### src/rtl/clock_pkg.sv
// Shared constants for the BCD time-of-day counter: mode encoding, digit slices, blink patterns.
package clock_pkg;

  typedef enum logic [1:0] {
    ModeRun  = 2'd0,
    ModeSetH = 2'd1,
    ModeSetM = 2'd2
  } mode_e;

  localparam logic [3:0] DashCodeDefault = 4'hA;

  // Bit offsets of each 4-bit code within the packed digits word
  localparam int unsigned HrTensLsb  = 28;
  localparam int unsigned HrOnesLsb  = 24;
  localparam int unsigned DashHiLsb  = 20;
  localparam int unsigned MinTensLsb = 16;
  localparam int unsigned MinOnesLsb = 12;
  localparam int unsigned DashLoLsb  = 8;
  localparam int unsigned SecTensLsb = 4;
  localparam int unsigned SecOnesLsb = 0;

  localparam logic [7:0] BlankSetH = 8'b1100_0000;
  localparam logic [7:0] BlankSetM = 8'b0001_1000;
  localparam logic [7:0] BlankNone = 8'b0000_0000;

endpackage

### src/rtl/bcd_mod_counter.sv
// Two-digit BCD counter that wraps from MAX to 00; wrap flags the increment that wraps.
module bcd_mod_counter #(
  parameter int unsigned MAX = 59
) (
  input  logic       i_clk,
  input  logic       i_rst,
  input  logic       i_inc,
  input  logic       i_clr,
  output logic [3:0] o_tens,
  output logic [3:0] o_ones,
  output logic       o_wrap
);

  localparam logic [3:0] MaxTens = 4'(MAX / 10);
  localparam logic [3:0] MaxOnes = 4'(MAX % 10);

  logic [3:0] r_tens;
  logic [3:0] r_ones;
  logic       w_at_max;

  assign w_at_max = (r_tens == MaxTens) && (r_ones == MaxOnes);
  assign o_wrap   = i_inc && !i_clr && w_at_max;
  assign o_tens   = r_tens;
  assign o_ones   = r_ones;

  always_ff @(posedge i_clk) begin
    if (i_rst || i_clr) begin
      r_tens <= 4'd0;
      r_ones <= 4'd0;
    end else if (i_inc) begin
      if (w_at_max) begin
        r_tens <= 4'd0;
        r_ones <= 4'd0;
      end else if (r_ones == 4'd9) begin
        r_tens <= r_tens + 4'd1;
        r_ones <= 4'd0;
      end else begin
        r_ones <= r_ones + 4'd1;
      end
    end
  end

endmodule

### src/rtl/time_bcd_counter.sv
// 24-hour HH-MM-SS BCD clock with hour/minute set modes, blink mask and day rollover pulse.
module time_bcd_counter
  import clock_pkg::*;
#(
  parameter logic [3:0] DASH_CODE = DashCodeDefault
) (
  input  logic        i_clk,
  input  logic        i_rst,
  input  logic        i_en_all,
  input  logic        i_tick,
  input  logic        i_key_mode,
  input  logic        i_key_inc,
  output logic [31:0] o_digits,
  output logic [7:0]  o_blank_mask,
  output logic        o_day_pulse,
  output logic [1:0]  o_mode
);

  mode_e r_mode;
  logic  r_blink;
  logic  r_day_pulse;

  logic w_ev_mode, w_ev_inc, w_ev_tick;
  logic w_run, w_set_h, w_set_m, w_set;
  logic w_sec_inc, w_sec_clr, w_min_inc, w_hr_inc;
  logic w_sec_wrap, w_min_wrap, w_hr_wrap;
  logic [3:0] w_sec_t, w_sec_o, w_min_t, w_min_o, w_hr_t, w_hr_o;

  // A mode change swallows any increment or tick in the same cycle
  assign w_ev_mode = i_en_all && i_key_mode;
  assign w_ev_inc  = i_en_all && i_key_inc && !i_key_mode;
  assign w_ev_tick = i_en_all && i_tick && !i_key_mode;

  assign w_run   = (r_mode == ModeRun);
  assign w_set_h = (r_mode == ModeSetH);
  assign w_set_m = (r_mode == ModeSetM);
  assign w_set   = w_set_h || w_set_m;

  assign w_sec_inc = w_run && w_ev_tick;
  assign w_sec_clr = w_run && w_ev_mode;
  assign w_min_inc = (w_run && w_sec_wrap) || (w_set_m && w_ev_inc);
  assign w_hr_inc  = (w_run && w_min_wrap) || (w_set_h && w_ev_inc);

  bcd_mod_counter #(.MAX(59)) u_sec (
    .i_clk  (i_clk),
    .i_rst  (i_rst),
    .i_inc  (w_sec_inc),
    .i_clr  (w_sec_clr),
    .o_tens (w_sec_t),
    .o_ones (w_sec_o),
    .o_wrap (w_sec_wrap)
  );

  bcd_mod_counter #(.MAX(59)) u_min (
    .i_clk  (i_clk),
    .i_rst  (i_rst),
    .i_inc  (w_min_inc),
    .i_clr  (1'b0),
    .o_tens (w_min_t),
    .o_ones (w_min_o),
    .o_wrap (w_min_wrap)
  );

  bcd_mod_counter #(.MAX(23)) u_hr (
    .i_clk  (i_clk),
    .i_rst  (i_rst),
    .i_inc  (w_hr_inc),
    .i_clr  (1'b0),
    .o_tens (w_hr_t),
    .o_ones (w_hr_o),
    .o_wrap (w_hr_wrap)
  );

  always_ff @(posedge i_clk) begin
    if (i_rst) begin
      r_mode      <= ModeRun;
      r_blink     <= 1'b0;
      r_day_pulse <= 1'b0;
    end else if (i_en_all) begin
      r_day_pulse <= w_run && w_hr_wrap;
      if (w_ev_mode) begin
        r_blink <= 1'b0;
        unique case (r_mode)
          ModeRun:  r_mode <= ModeSetH;
          ModeSetH: r_mode <= ModeSetM;
          ModeSetM: r_mode <= ModeRun;
          default:  r_mode <= ModeRun;
        endcase
      end else if (w_set && w_ev_inc) begin
        r_blink <= 1'b0;
      end else if (w_set && w_ev_tick) begin
        r_blink <= !r_blink;
      end
    end
  end

  always_comb begin
    o_digits = '0;
    o_digits[HrTensLsb  +: 4] = w_hr_t;
    o_digits[HrOnesLsb  +: 4] = w_hr_o;
    o_digits[DashHiLsb  +: 4] = DASH_CODE;
    o_digits[MinTensLsb +: 4] = w_min_t;
    o_digits[MinOnesLsb +: 4] = w_min_o;
    o_digits[DashLoLsb  +: 4] = DASH_CODE;
    o_digits[SecTensLsb +: 4] = w_sec_t;
    o_digits[SecOnesLsb +: 4] = w_sec_o;
  end

  always_comb begin
    o_blank_mask = BlankNone;
    if (r_blink && w_set_h) o_blank_mask = BlankSetH;
    if (r_blink && w_set_m) o_blank_mask = BlankSetM;
  end

  assign o_day_pulse = r_day_pulse;
  assign o_mode      = r_mode;

endmodule

### config.mk
export PLATFORM = asap7
export DESIGN_NAME = time_bcd_counter
export DESIGN_NICKNAME = d
export VERILOG_FILES = /design/src/rtl/clock_pkg.sv /design/src/rtl/bcd_mod_counter.sv /design/src/rtl/time_bcd_counter.sv
export SDC_FILE = /design/constraint.sdc
export NUM_CORES = 1
export LEC_CHECK = 0
export BUFFER_PORTS_ARGS = -buffer_cell BUFx4_ASAP7_75t_R
export CAP_MARGIN = 20
export CORE_MARGIN = 1.5
export CORE_UTILIZATION = 40
export CORNER = TC
export DETAILED_ROUTE_END_ITERATION = 12
export REMOVE_ABC_BUFFERS = 1
export SKIP_LAST_GASP = 1
export SYNTH_ARGS = -nofsm -noshare
export SYNTH_HDL_FRONTEND = slang
export SYNTH_SLANG_ARGS = --single-unit
### constraint.sdc
# times in ps, capacitances in fF
create_clock -name i_clk -period 320 [get_ports i_clk]
set_input_delay 16 -clock i_clk [delete_from_list [all_inputs] [get_ports i_clk]]
set_output_delay 16 -clock i_clk [all_outputs]
set_load 2 [all_outputs]
==> impl_metrics.csv, run 1 <==
group,metric,value,unit
logic_synthesis,yosysMostFrequentCell,"INVx1",
drt,drt-total-wl,498,um
clocking,cts_tree,"done",
grt,grt_pass1_wl,821,um
timing,setup_viol,0,
drt,ant_nets,0,
timing,clock_skew,5.85,ps
drt,drc,0,
logic_synthesis,syn_area,25.5,um2
timing,tightest_slew,100,ps
die,io-pin-count,49,
logic_synthesis,async_reset_ff_frac,0,
drt,wl_m4,42,um
final_layout,syn2layout_area_growth,20.4,%
grt,overflow,0,
drt,via_per_inst,6.07,
setup_path,worstPathMaxFanout,8,
clocking,path_clk_slew,52,ps
setup_path,cp_data_required_time,361,ps
logic_synthesis,yosysWarnings,1,
setup_path,worstSetupPathType,"reg2reg",
timing,layout_min_cycle_time,296,ps
logic_synthesis,post-synth-top-area-fraction,0.321,
grt,grt_start_max_net_pins,17,
clocking,clockBufferDepth,2,
timing,slew_headroom,0.687,
die,dieArea,121,um2
final_layout,post-route-util,0.493,
logic_synthesis,synth_top_cell_by_area,"DFFHQNx1",
setup_path,slowest_stage,"DFFHQNx1",
outcome,status,"complete, no violations",
power,p_leak,32.4,nW
final_layout,fillers,330,
logic_synthesis,synthTopCellsByArea,"DFFHQNx1, AND3x1, INVx1",
drt,top_layer,"M5",
timing,fin_setup_tns,0,ps
drt,wl_m2,230,um
setup_path,reg2reg_slack,24,ps
timing,setup_ws,23.9,ps
final_layout,fin_nets,268,
timing,report.final.hold_viol_count,0,
clocking,cts-root-buf,"BUFx2",
drt,first_iter_violations,34,
hold_path,min_path_type,"in2reg",
place,io_buffers,36,
final_layout,multi_input_area,13.7,um2
die,initial_utilization,0.410,
timing,period_share,0.925,
setup_path,cp.arrival,337,ps
clocking,clock-sinks,28,
logic_synthesis,synthTopCellsByCount,"INVx1, DFFHQNx1, AND3x1, BUFx2",
clocking,clk_latency,54,ps
logic_synthesis,synth_top_flop_cell,"DFFHQNx1",
logic_synthesis,synth_area_per_cell,0.115,um2
die,chipHeight,11.0,um
grt,grt_pass1_vias,1777,
die,dieWidth,11.0,um
logic_synthesis,ys_seq_area_frac,0.321,
drt,firstDrtPassIters,3,
final_layout,antenna_cells,0,
final_layout,register_area,8.16,um2
logic_synthesis,synth-seq-cells,28,
drt,wl_per_cell,1.56,um
grt,gr-usage-all-layers,0.0508,
place,dpl.hpwl,383,um
die,core_area,62.2,um2
setup_path,cpPeakStageDelay,73,ps
place,routabilityCongestion,0.510,
power,ir_drop,1.70,mV
setup_path,cp_cell_sequence,"AND2x4, AND5x2, AND3x4, OA21x2, OA211x2, AO221x1",
final_layout,drive_above_1_share,0.356,
logic_synthesis,synthCells,221,
setup_path,cp-end-kind,"register",
clocking,cts-htree-levels,1,
setup_path,start_kind,"register",
clocking,cts_resized,0,
drt,via_count,1936,
place,dp_slack,26.5,ps
timing,grt_setup_unrepaired,"no",
job,drv_cap,0,
timing,finalMaxSlewViolations,0,
drt,wl_m3,208,um
die,num_rows,29,
power,p_per_area,5730,nW/um2
timing,clock.fmax,3380,MHz
clocking,cts_buffers,3,
logic_synthesis,yosys.cell_types.count,34,
## where the power goes
part | leakage (nW) | internal [W] | switching (W) | total (W)
Combinational | 26.0 | 0.0000110 | 0.0000135 | 0.0000245
Clock | 0.281 | 0.0000112 | 0.0000335 | 0.0000447
Sequential | 6.14 | 0.000105 | 0.00000183 | 0.000107
## final timing paths
kind	startpoint	to	cells past startpoint
min reg2reg	u_hr.o_tens[0]	u_hr.o_tens[0]	2
max reg2reg	o_mode[1]	u_hr.o_ones[3]	6
min	i_key_inc	r_blink	4
max	o_mode[1]	u_hr.o_ones[3]	6
## cell families after synthesis
kind of cell	Yosys count	synth area share
flops	28	0.321
xor+xnor	5	0.0321
other cells	2	0.00343
buf+inv	58	0.136
compound gates	48	0.200
simple gates	80	0.307
## sequential cells by signal, indices dropped and copies added, names as in the netlist
| name | count |
|---|---|
| u_hr.o_ones | 4 |
| u_hr.o_tens | 4 |
| u_min.o_ones | 4 |
| u_min.o_tens | 4 |
| u_sec.o_ones | 4 |
| u_sec.o_tens | 4 |
| o_mode | 2 |
| o_day_pulse | 1 |
| r_blink | 1 |
## final cells by class
type	instances	area share
clock buffers	3	0.00713
clock inverters	1	0.00238
inverters	36	0.0518
multi-input cells	133	0.448
flip-flops and latches	28	0.266
well taps	58	0.0552
tie cells	12	0.0171
repair buffers	48	0.152
## metrics by stage
stage,hold WS [ps],total power (W),instances,cell area [um2]
after detailed placement,48.3,0.000135,310,30.0
final,5.50,0.000176,319,30.7
after CTS,3.76,0.000177,319,30.7
after global routing,3.93,0.000181,319,30.7
after floorplan,10.7,0.000126,209,24.0
after global placement,48.2,0.000135,310,30.0
## routing by layer
layer  GRT usage  vias up
M4        0.0207       26
M6             0        0
M3        0.0881      102
M1             -      796
M7             0        -
M2         0.125     1012
M5        0.0146        0
## worst max-delay path: cells and delay by family (launching register included)
kind	cells	cell delay [ps]
and+or+nand+nor	3	110
DFF	1	73
AOI/OAI and AO/OA	3	99
## cells in the final DEF (no fill, tap or decap)
master / netlist / layout
BUFx4: 0 / 36
INVx1: 35 / 35
DFFHQNx1: 28 / 28
AND3x1: 23 / 23
NOR2x1: 13 / 13
AO21x1: 13 / 13
AND2x2: 10 / 10
OA21x2: 10 / 10
OA211x2: 9 / 9
AND4x1: 8 / 8
OAI21x1: 8 / 8
TIELOx1: 1 / 8
BUFx2: 17 / 8
BUFx3: 1 / 7
OR3x1: 6 / 6
AOI21x1: 6 / 6
NAND2x1: 5 / 5
TIEHIx1: 1 / 4
OR2x2: 3 / 3
OR4x1: 3 / 3
XNOR2x2: 3 / 3
AND2x4: 2 / 2
OR5x1: 2 / 2
INVx2: 1 / 1
AND5x2: 1 / 1
AND3x4: 1 / 1
AND5x1: 1 / 1
XOR2x2: 1 / 1
AO32x1: 1 / 1
AO221x1: 1 / 1
XNOR2x1: 1 / 1
NOR3x1: 1 / 1
NAND3x1: 1 / 1
INVx3: 0 / 1
## repair_timing
action | in CTS | in global routing
setup buffers | 0 | 0
hold buffers | 5 | 0
hold endpoints to repair | 6 | 0
No activity file was read; power rests on OpenSTA's default activity.
==> inputs of run 2 (changes only) <==
--- a/config.mk
+++ b/config.mk
@@ -13,2 +13,3 @@
 export DETAILED_ROUTE_END_ITERATION = 12
+export MAX_ROUTING_LAYER = M5
 export REMOVE_ABC_BUFFERS = 1
--- a/constraint.sdc
+++ b/constraint.sdc
@@ -4,2 +4,2 @@
 set_output_delay 16 -clock i_clk [all_outputs]
-set_load 2 [all_outputs]
+set_load 10 [all_outputs]
==> run 2 against run 1 <==
Wire length increased by 1.0%. Sequential cell count unchanged. Highest routed layer unchanged. Largest power group unchanged. Total power increased by 8.1%. First-iteration DRC count decreased by 38%. Non-clock buffer count decreased by 2. Critical endpoint unchanged. Sequential power about the same. Clock skew decreased by 1.2 ps.
==> impl_metrics.csv, run 2 (synthesized netlist as in run 1, its figures left out) <==
group,metric,value,unit
final_layout,final_common_cell,"BUFx4",
place,dp_slack,28.1,ps
die,chipHeight,11.0,um
clocking,cts_setup_buffers,0,
grt,grt_pass1_wl,831,um
setup_path,worstPathMaxFanout,8,
setup_path,cp-end-kind,"register",
outcome,status,"complete, no violations",
grt,grt_pass1_vias,1781,
timing,slew_headroom,0.683,
timing,hold_ws,2.47,ps
place,routabilityCongestion,0.555,
clocking,path_clk_slew,48,ps
drt,wl_m2,233,um
drt,wl_m3,214,um
drt,drt-total-wl,503,um
setup_path,cp.arrival,333,ps
timing,grt_setup_unrepaired,"no",
timing,report.final.hold_viol_count,0,
clocking,cts-root-buf,"BUFx2",
die,core_area,62.2,um2
final_layout,fillers,345,
final_layout,syn2layout_area_growth,20.0,%
timing,clock_skew,4.66,ps
power,design_power_total,0.000190,W
drt,ant_nets,0,
clocking,clock-sinks,28,
setup_path,worstSetupPathType,"reg2reg",
timing,finalMaxSlewViolations,0,
drt,firstDrtPassIters,2,
place,dpl.hpwl,391,um
clocking,clk_latency,53,ps
timing,period_share,0.916,
drt,via_count,1934,
drt,first_iter_violations,21,
power,ir_drop,1.84,mV
die,dieWidth,11.0,um
die,num_rows,29,
final_layout,antenna_cells,0,
setup_path,start_kind,"register",
clocking,cts_tree,"done",
die,initial_utilization,0.410,
setup_path,cp_data_required_time,359,ps
grt,overflow,0,
drt,wl_m4,36,um
drt,drc,0,
final_layout,fin_nets,266,
final_layout,drive_above_1_share,0.351,
drt,wl_per_cell,1.59,um
drt,via_per_inst,6.10,
die,io-pin-count,49,
power,p_per_area,6220,nW/um2
place,io_buffers,36,
timing,tightest_slew,102,ps
clocking,cts_buffers,3,
clocking,clockBufferDepth,2,
timing,layout_min_cycle_time,293,ps
timing,setup_viol,0,
power,p_leak,32.3,nW
job,drv_cap,0,
timing,fin_setup_tns,0,ps
grt,gr-usage-all-layers,0.0666,
timing,setup_ws,26.9,ps
timing,clock.fmax,3410,MHz
clocking,cts-htree-levels,1,
hold_path,min_path_type,"in2reg",
die,dieArea,121,um2
final_layout,final_cell_mix,"BUFx4, INVx1, DFFHQNx1",
grt,grt_start_max_net_pins,16,
[run 2: changes by cell type in the layout (fill, tap and decap cells not counted), sizes merged]
| cell | delta |
|---|---|
| INV | -1 |
| BUF | -1 |
[run 2: final timing paths]
check / start / to / slack [ps] / cells after the start
setup / recovery: o_mode[0] / u_hr.o_ones[3] / 27 / 6
hold / removal: i_en_all / o_day_pulse / 2 / 3
setup reg to reg: o_mode[0] / u_hr.o_ones[3] / 27 / 6
hold reg to reg: u_min.o_ones[0] / u_min.o_ones[1] / 66 / 2
[run 2: critical path, stage by stage, from the launching register on]
cell,delay (ps)
DFFHQNx1,71
AND2x4,25
AND5x2,48
AND3x4,35
OA21x2,37
OA211x2,33
AO221x1,30
[run 2: report_power, final]
group          switching (W)  internal [W]   total, W  leakage [nW]
sequential        0.00000187      0.000105   0.000107          6.14
combinational      0.0000253     0.0000108  0.0000361          25.8
clock              0.0000319     0.0000155  0.0000473         0.341
[run 2: cell type report]
cell class	instances	area, um2	area share
clock buffers	4	0.335	0.0110
inverters	36	1.59	0.0520
multi-input cells	133	13.7	0.450
flip-flops and latches	28	8.16	0.267
well taps	58	1.69	0.0553
tie cells	12	0.525	0.0172
repair buffers	46	4.51	0.147
[run 2: repair_timing]
action / in CTS / in global routing
endpoints found under the hold margin: 4 / 0
hold buffers: 3 / 0
gates resized for setup: 0 / 0
[run 2: metrics by stage]
stage	instance area, um2	std cells	utilization
2_1_floorplan	24.0	209	-
3_3_place_gp	30.0	310	0.483
3_5_place_dp	30.0	310	0.483
4_1_cts	30.6	317	0.492
5_1_grt	30.6	317	0.492
6_report	30.6	317	0.492
[run 2: layer usage]
layer,share of wire,GRT usage,up-vias
M4,0.072,0.0184,25
M5,0.038,0.0163,0
M1,-,-,792
M2,0.46,0.129,1028
M7,0,-,-
M6,0,-,0
M3,0.43,0.0876,89
==> inputs of run 3 (changes only) <==
Settings changed: PLACE_DENSITY_LB_ADDON set to 0.3, SLEW_MARGIN set to 20.
==> run 3 against run 2 <==
Sequential share of layout area unchanged. Hold slack better by 0.30 ps. Sequential cell count did not move. Critical path depth is the same. Critical endpoint is now u_hr.o_tens[2]. Clock power down 1%. Core utilization stayed put. Non-clock buffer count did not move. Clock skew is 1.4 ps higher. Total power down 0.40%. Largest cell class unchanged.
==> impl_metrics.csv, run 3 (synthesized netlist as in run 1, its figures left out) <==
group,metric,value,unit
setup_path,start_kind,"register",
drt,first_iter_violations,48,
setup_path,cp.arrival,345,ps
final_layout,final_cell_mix,"BUFx4, INVx1, DFFHQNx1",
clocking,clk_latency,53,ps
power,ir_drop,2.04,mV
final_layout,drive_above_1_share,0.351,
die,initial_utilization,0.410,
grt,overflow,0,
clocking,cts_setup_buffers,0,
hold_path,hp-start,"i_en_all",
timing,layout_min_cycle_time,300,ps
outcome,status,"complete, no violations",
setup_path,worstPathMaxFanout,7,
grt,grt_pass1_vias,1776,
die,dieWidth,11.0,um
clocking,cts_buffers,3,
final_layout,fin_nets,266,
drt,drc,0,
timing,clock_skew,6.11,ps
clocking,cts_tree,"done",
place,io_buffers,36,
setup_path,worstSetupPathDepth,6,
final_layout,layoutNonFillerInstCount,317,
setup_path,reg2reg_slack,20,ps
drt,via_per_inst,6.01,
drt,drt-total-wl,484,um
setup_path,worstReg2RegStart,"o_mode[1]",
timing,report.final.hold_viol_count,0,
grt,grt_pass1_wl,799,um
setup_path,cp_data_required_time,365,ps
clocking,clockBufferDepth,2,
drt,firstDrtPassIters,2,
die,io-pin-count,49,
timing,grt_setup_unrepaired,"no",
setup_path,cpLargestDelayFamily,"simple AND/OR/NAND/NOR gates",
clocking,cts_resized,0,
hold_path,min_path_type,"in2reg",
grt,grt_start_max_net_pins,16,
timing,period_share,0.938,
setup_path,cp_cell_sequence,"AND2x4, AND5x2, AND3x4, OA211x2, OA211x2, OA211x2",
timing,slew_headroom,0.687,
power,p_leak,32.3,nW
place,dpl.hpwl,381,um
setup_path,crit_top_cell,"OA211x2",
drt,ant_nets,0,
place,dp_slack,21.0,ps
drt,via_count,1904,
drt,wl_per_cell,1.53,um
job,drv_cap,0,
die,chipHeight,11.0,um
place,dp_cells,310,
grt,gr-usage-all-layers,0.0636,
clocking,cts-root-buf,"BUFx2",
die,dieArea,121,um2
die,num_rows,29,
setup_path,cpPeakStageDelay,79,ps
clocking,cts-htree-levels,1,
setup_path,reg2reg_depth,6,
hold_path,hold_depth,3,
timing,fin_setup_tns,0,ps
clocking,path_clk_slew,46,ps
power,p_per_area,6190,nW/um2
timing,clock.fmax,3330,MHz
place,routabilityCongestion,0.563,
setup_path,worstSetupPathType,"reg2reg",
final_layout,final_common_cell,"BUFx4",
timing,setup_ws,19.7,ps
final_layout,antenna_cells,0,
setup_path,slowest_stage,"DFFHQNx1",
final_layout,syn2layout_area_growth,20.0,%
clocking,clock-sinks,28,
timing,tightest_slew,100,ps
timing,finalMaxSlewViolations,0,
setup_path,cp-end-kind,"register",
setup_path,worst-path-buf-inv,0,
setup_path,crit_start,"o_mode[1]",
timing,setup_viol,0,
die,core_area,62.2,um2
-- run 3: cell counts in the layout (fill, tap and decap cells not counted) --
Identical to the previous run, type by type.
-- run 3: metal layers --
layer	vias up	wire, um	global-route usage
M1	792	-	-
M2	966	220	0.123
M3	122	204	0.0836
M4	24	45	0.0191
M5	0	14	0.0132
M6	0	0	-
M7	-	0	-
-- run 3: worst paths after layout --
check | endpoint
worst max-delay path | u_hr.o_tens[2]
worst min-delay path | o_day_pulse
worst max register to register | u_hr.o_tens[2]
worst min register to register | u_min.o_ones[1]
-- run 3: worst min-delay path, delay by kind of cell --
kind                   cells  cell delay [ps]
AO/OA/AOI/OAI              1               23
buffers and inverters      1               24
AND/OR/NAND/NOR            1               12
-- run 3: area by class of cell --
type | count | area [um2]
clock buffer | 4 | 0.335
fill | 359 | 31.6
inverter | 36 | 1.59
multi-input combinational | 133 | 13.7
sequential | 28 | 8.16
tap | 58 | 1.69
tie | 12 | 0.525
timing repair buffer | 46 | 4.51
-- run 3: timing repair --
item,in CTS,in global routing
setup endpoints to repair,0,0
hold buffers,3,0
hold endpoints to repair,4,0
-- run 3: power breakdown --
group	total, W	switching (W)	leakage, nW	internal (W)
sequential	0.000106	0.00000178	6.14	0.000105
combinational	0.0000361	0.0000253	25.8	0.0000108
clock	0.0000467	0.0000312	0.341	0.0000154
-- run 3: metrics by stage --
stage	hold WS, ps	cell area [um2]	power (W)	utilization
floorplan	10.7	24.0	0.000138	-
global placement	47.7	30.0	0.000147	0.483
detailed placement	47.5	30.0	0.000147	0.483
CTS	1.97	30.6	0.000190	0.492
global route	0.976	30.6	0.000194	0.492
finish	2.77	30.6	0.000189	0.492
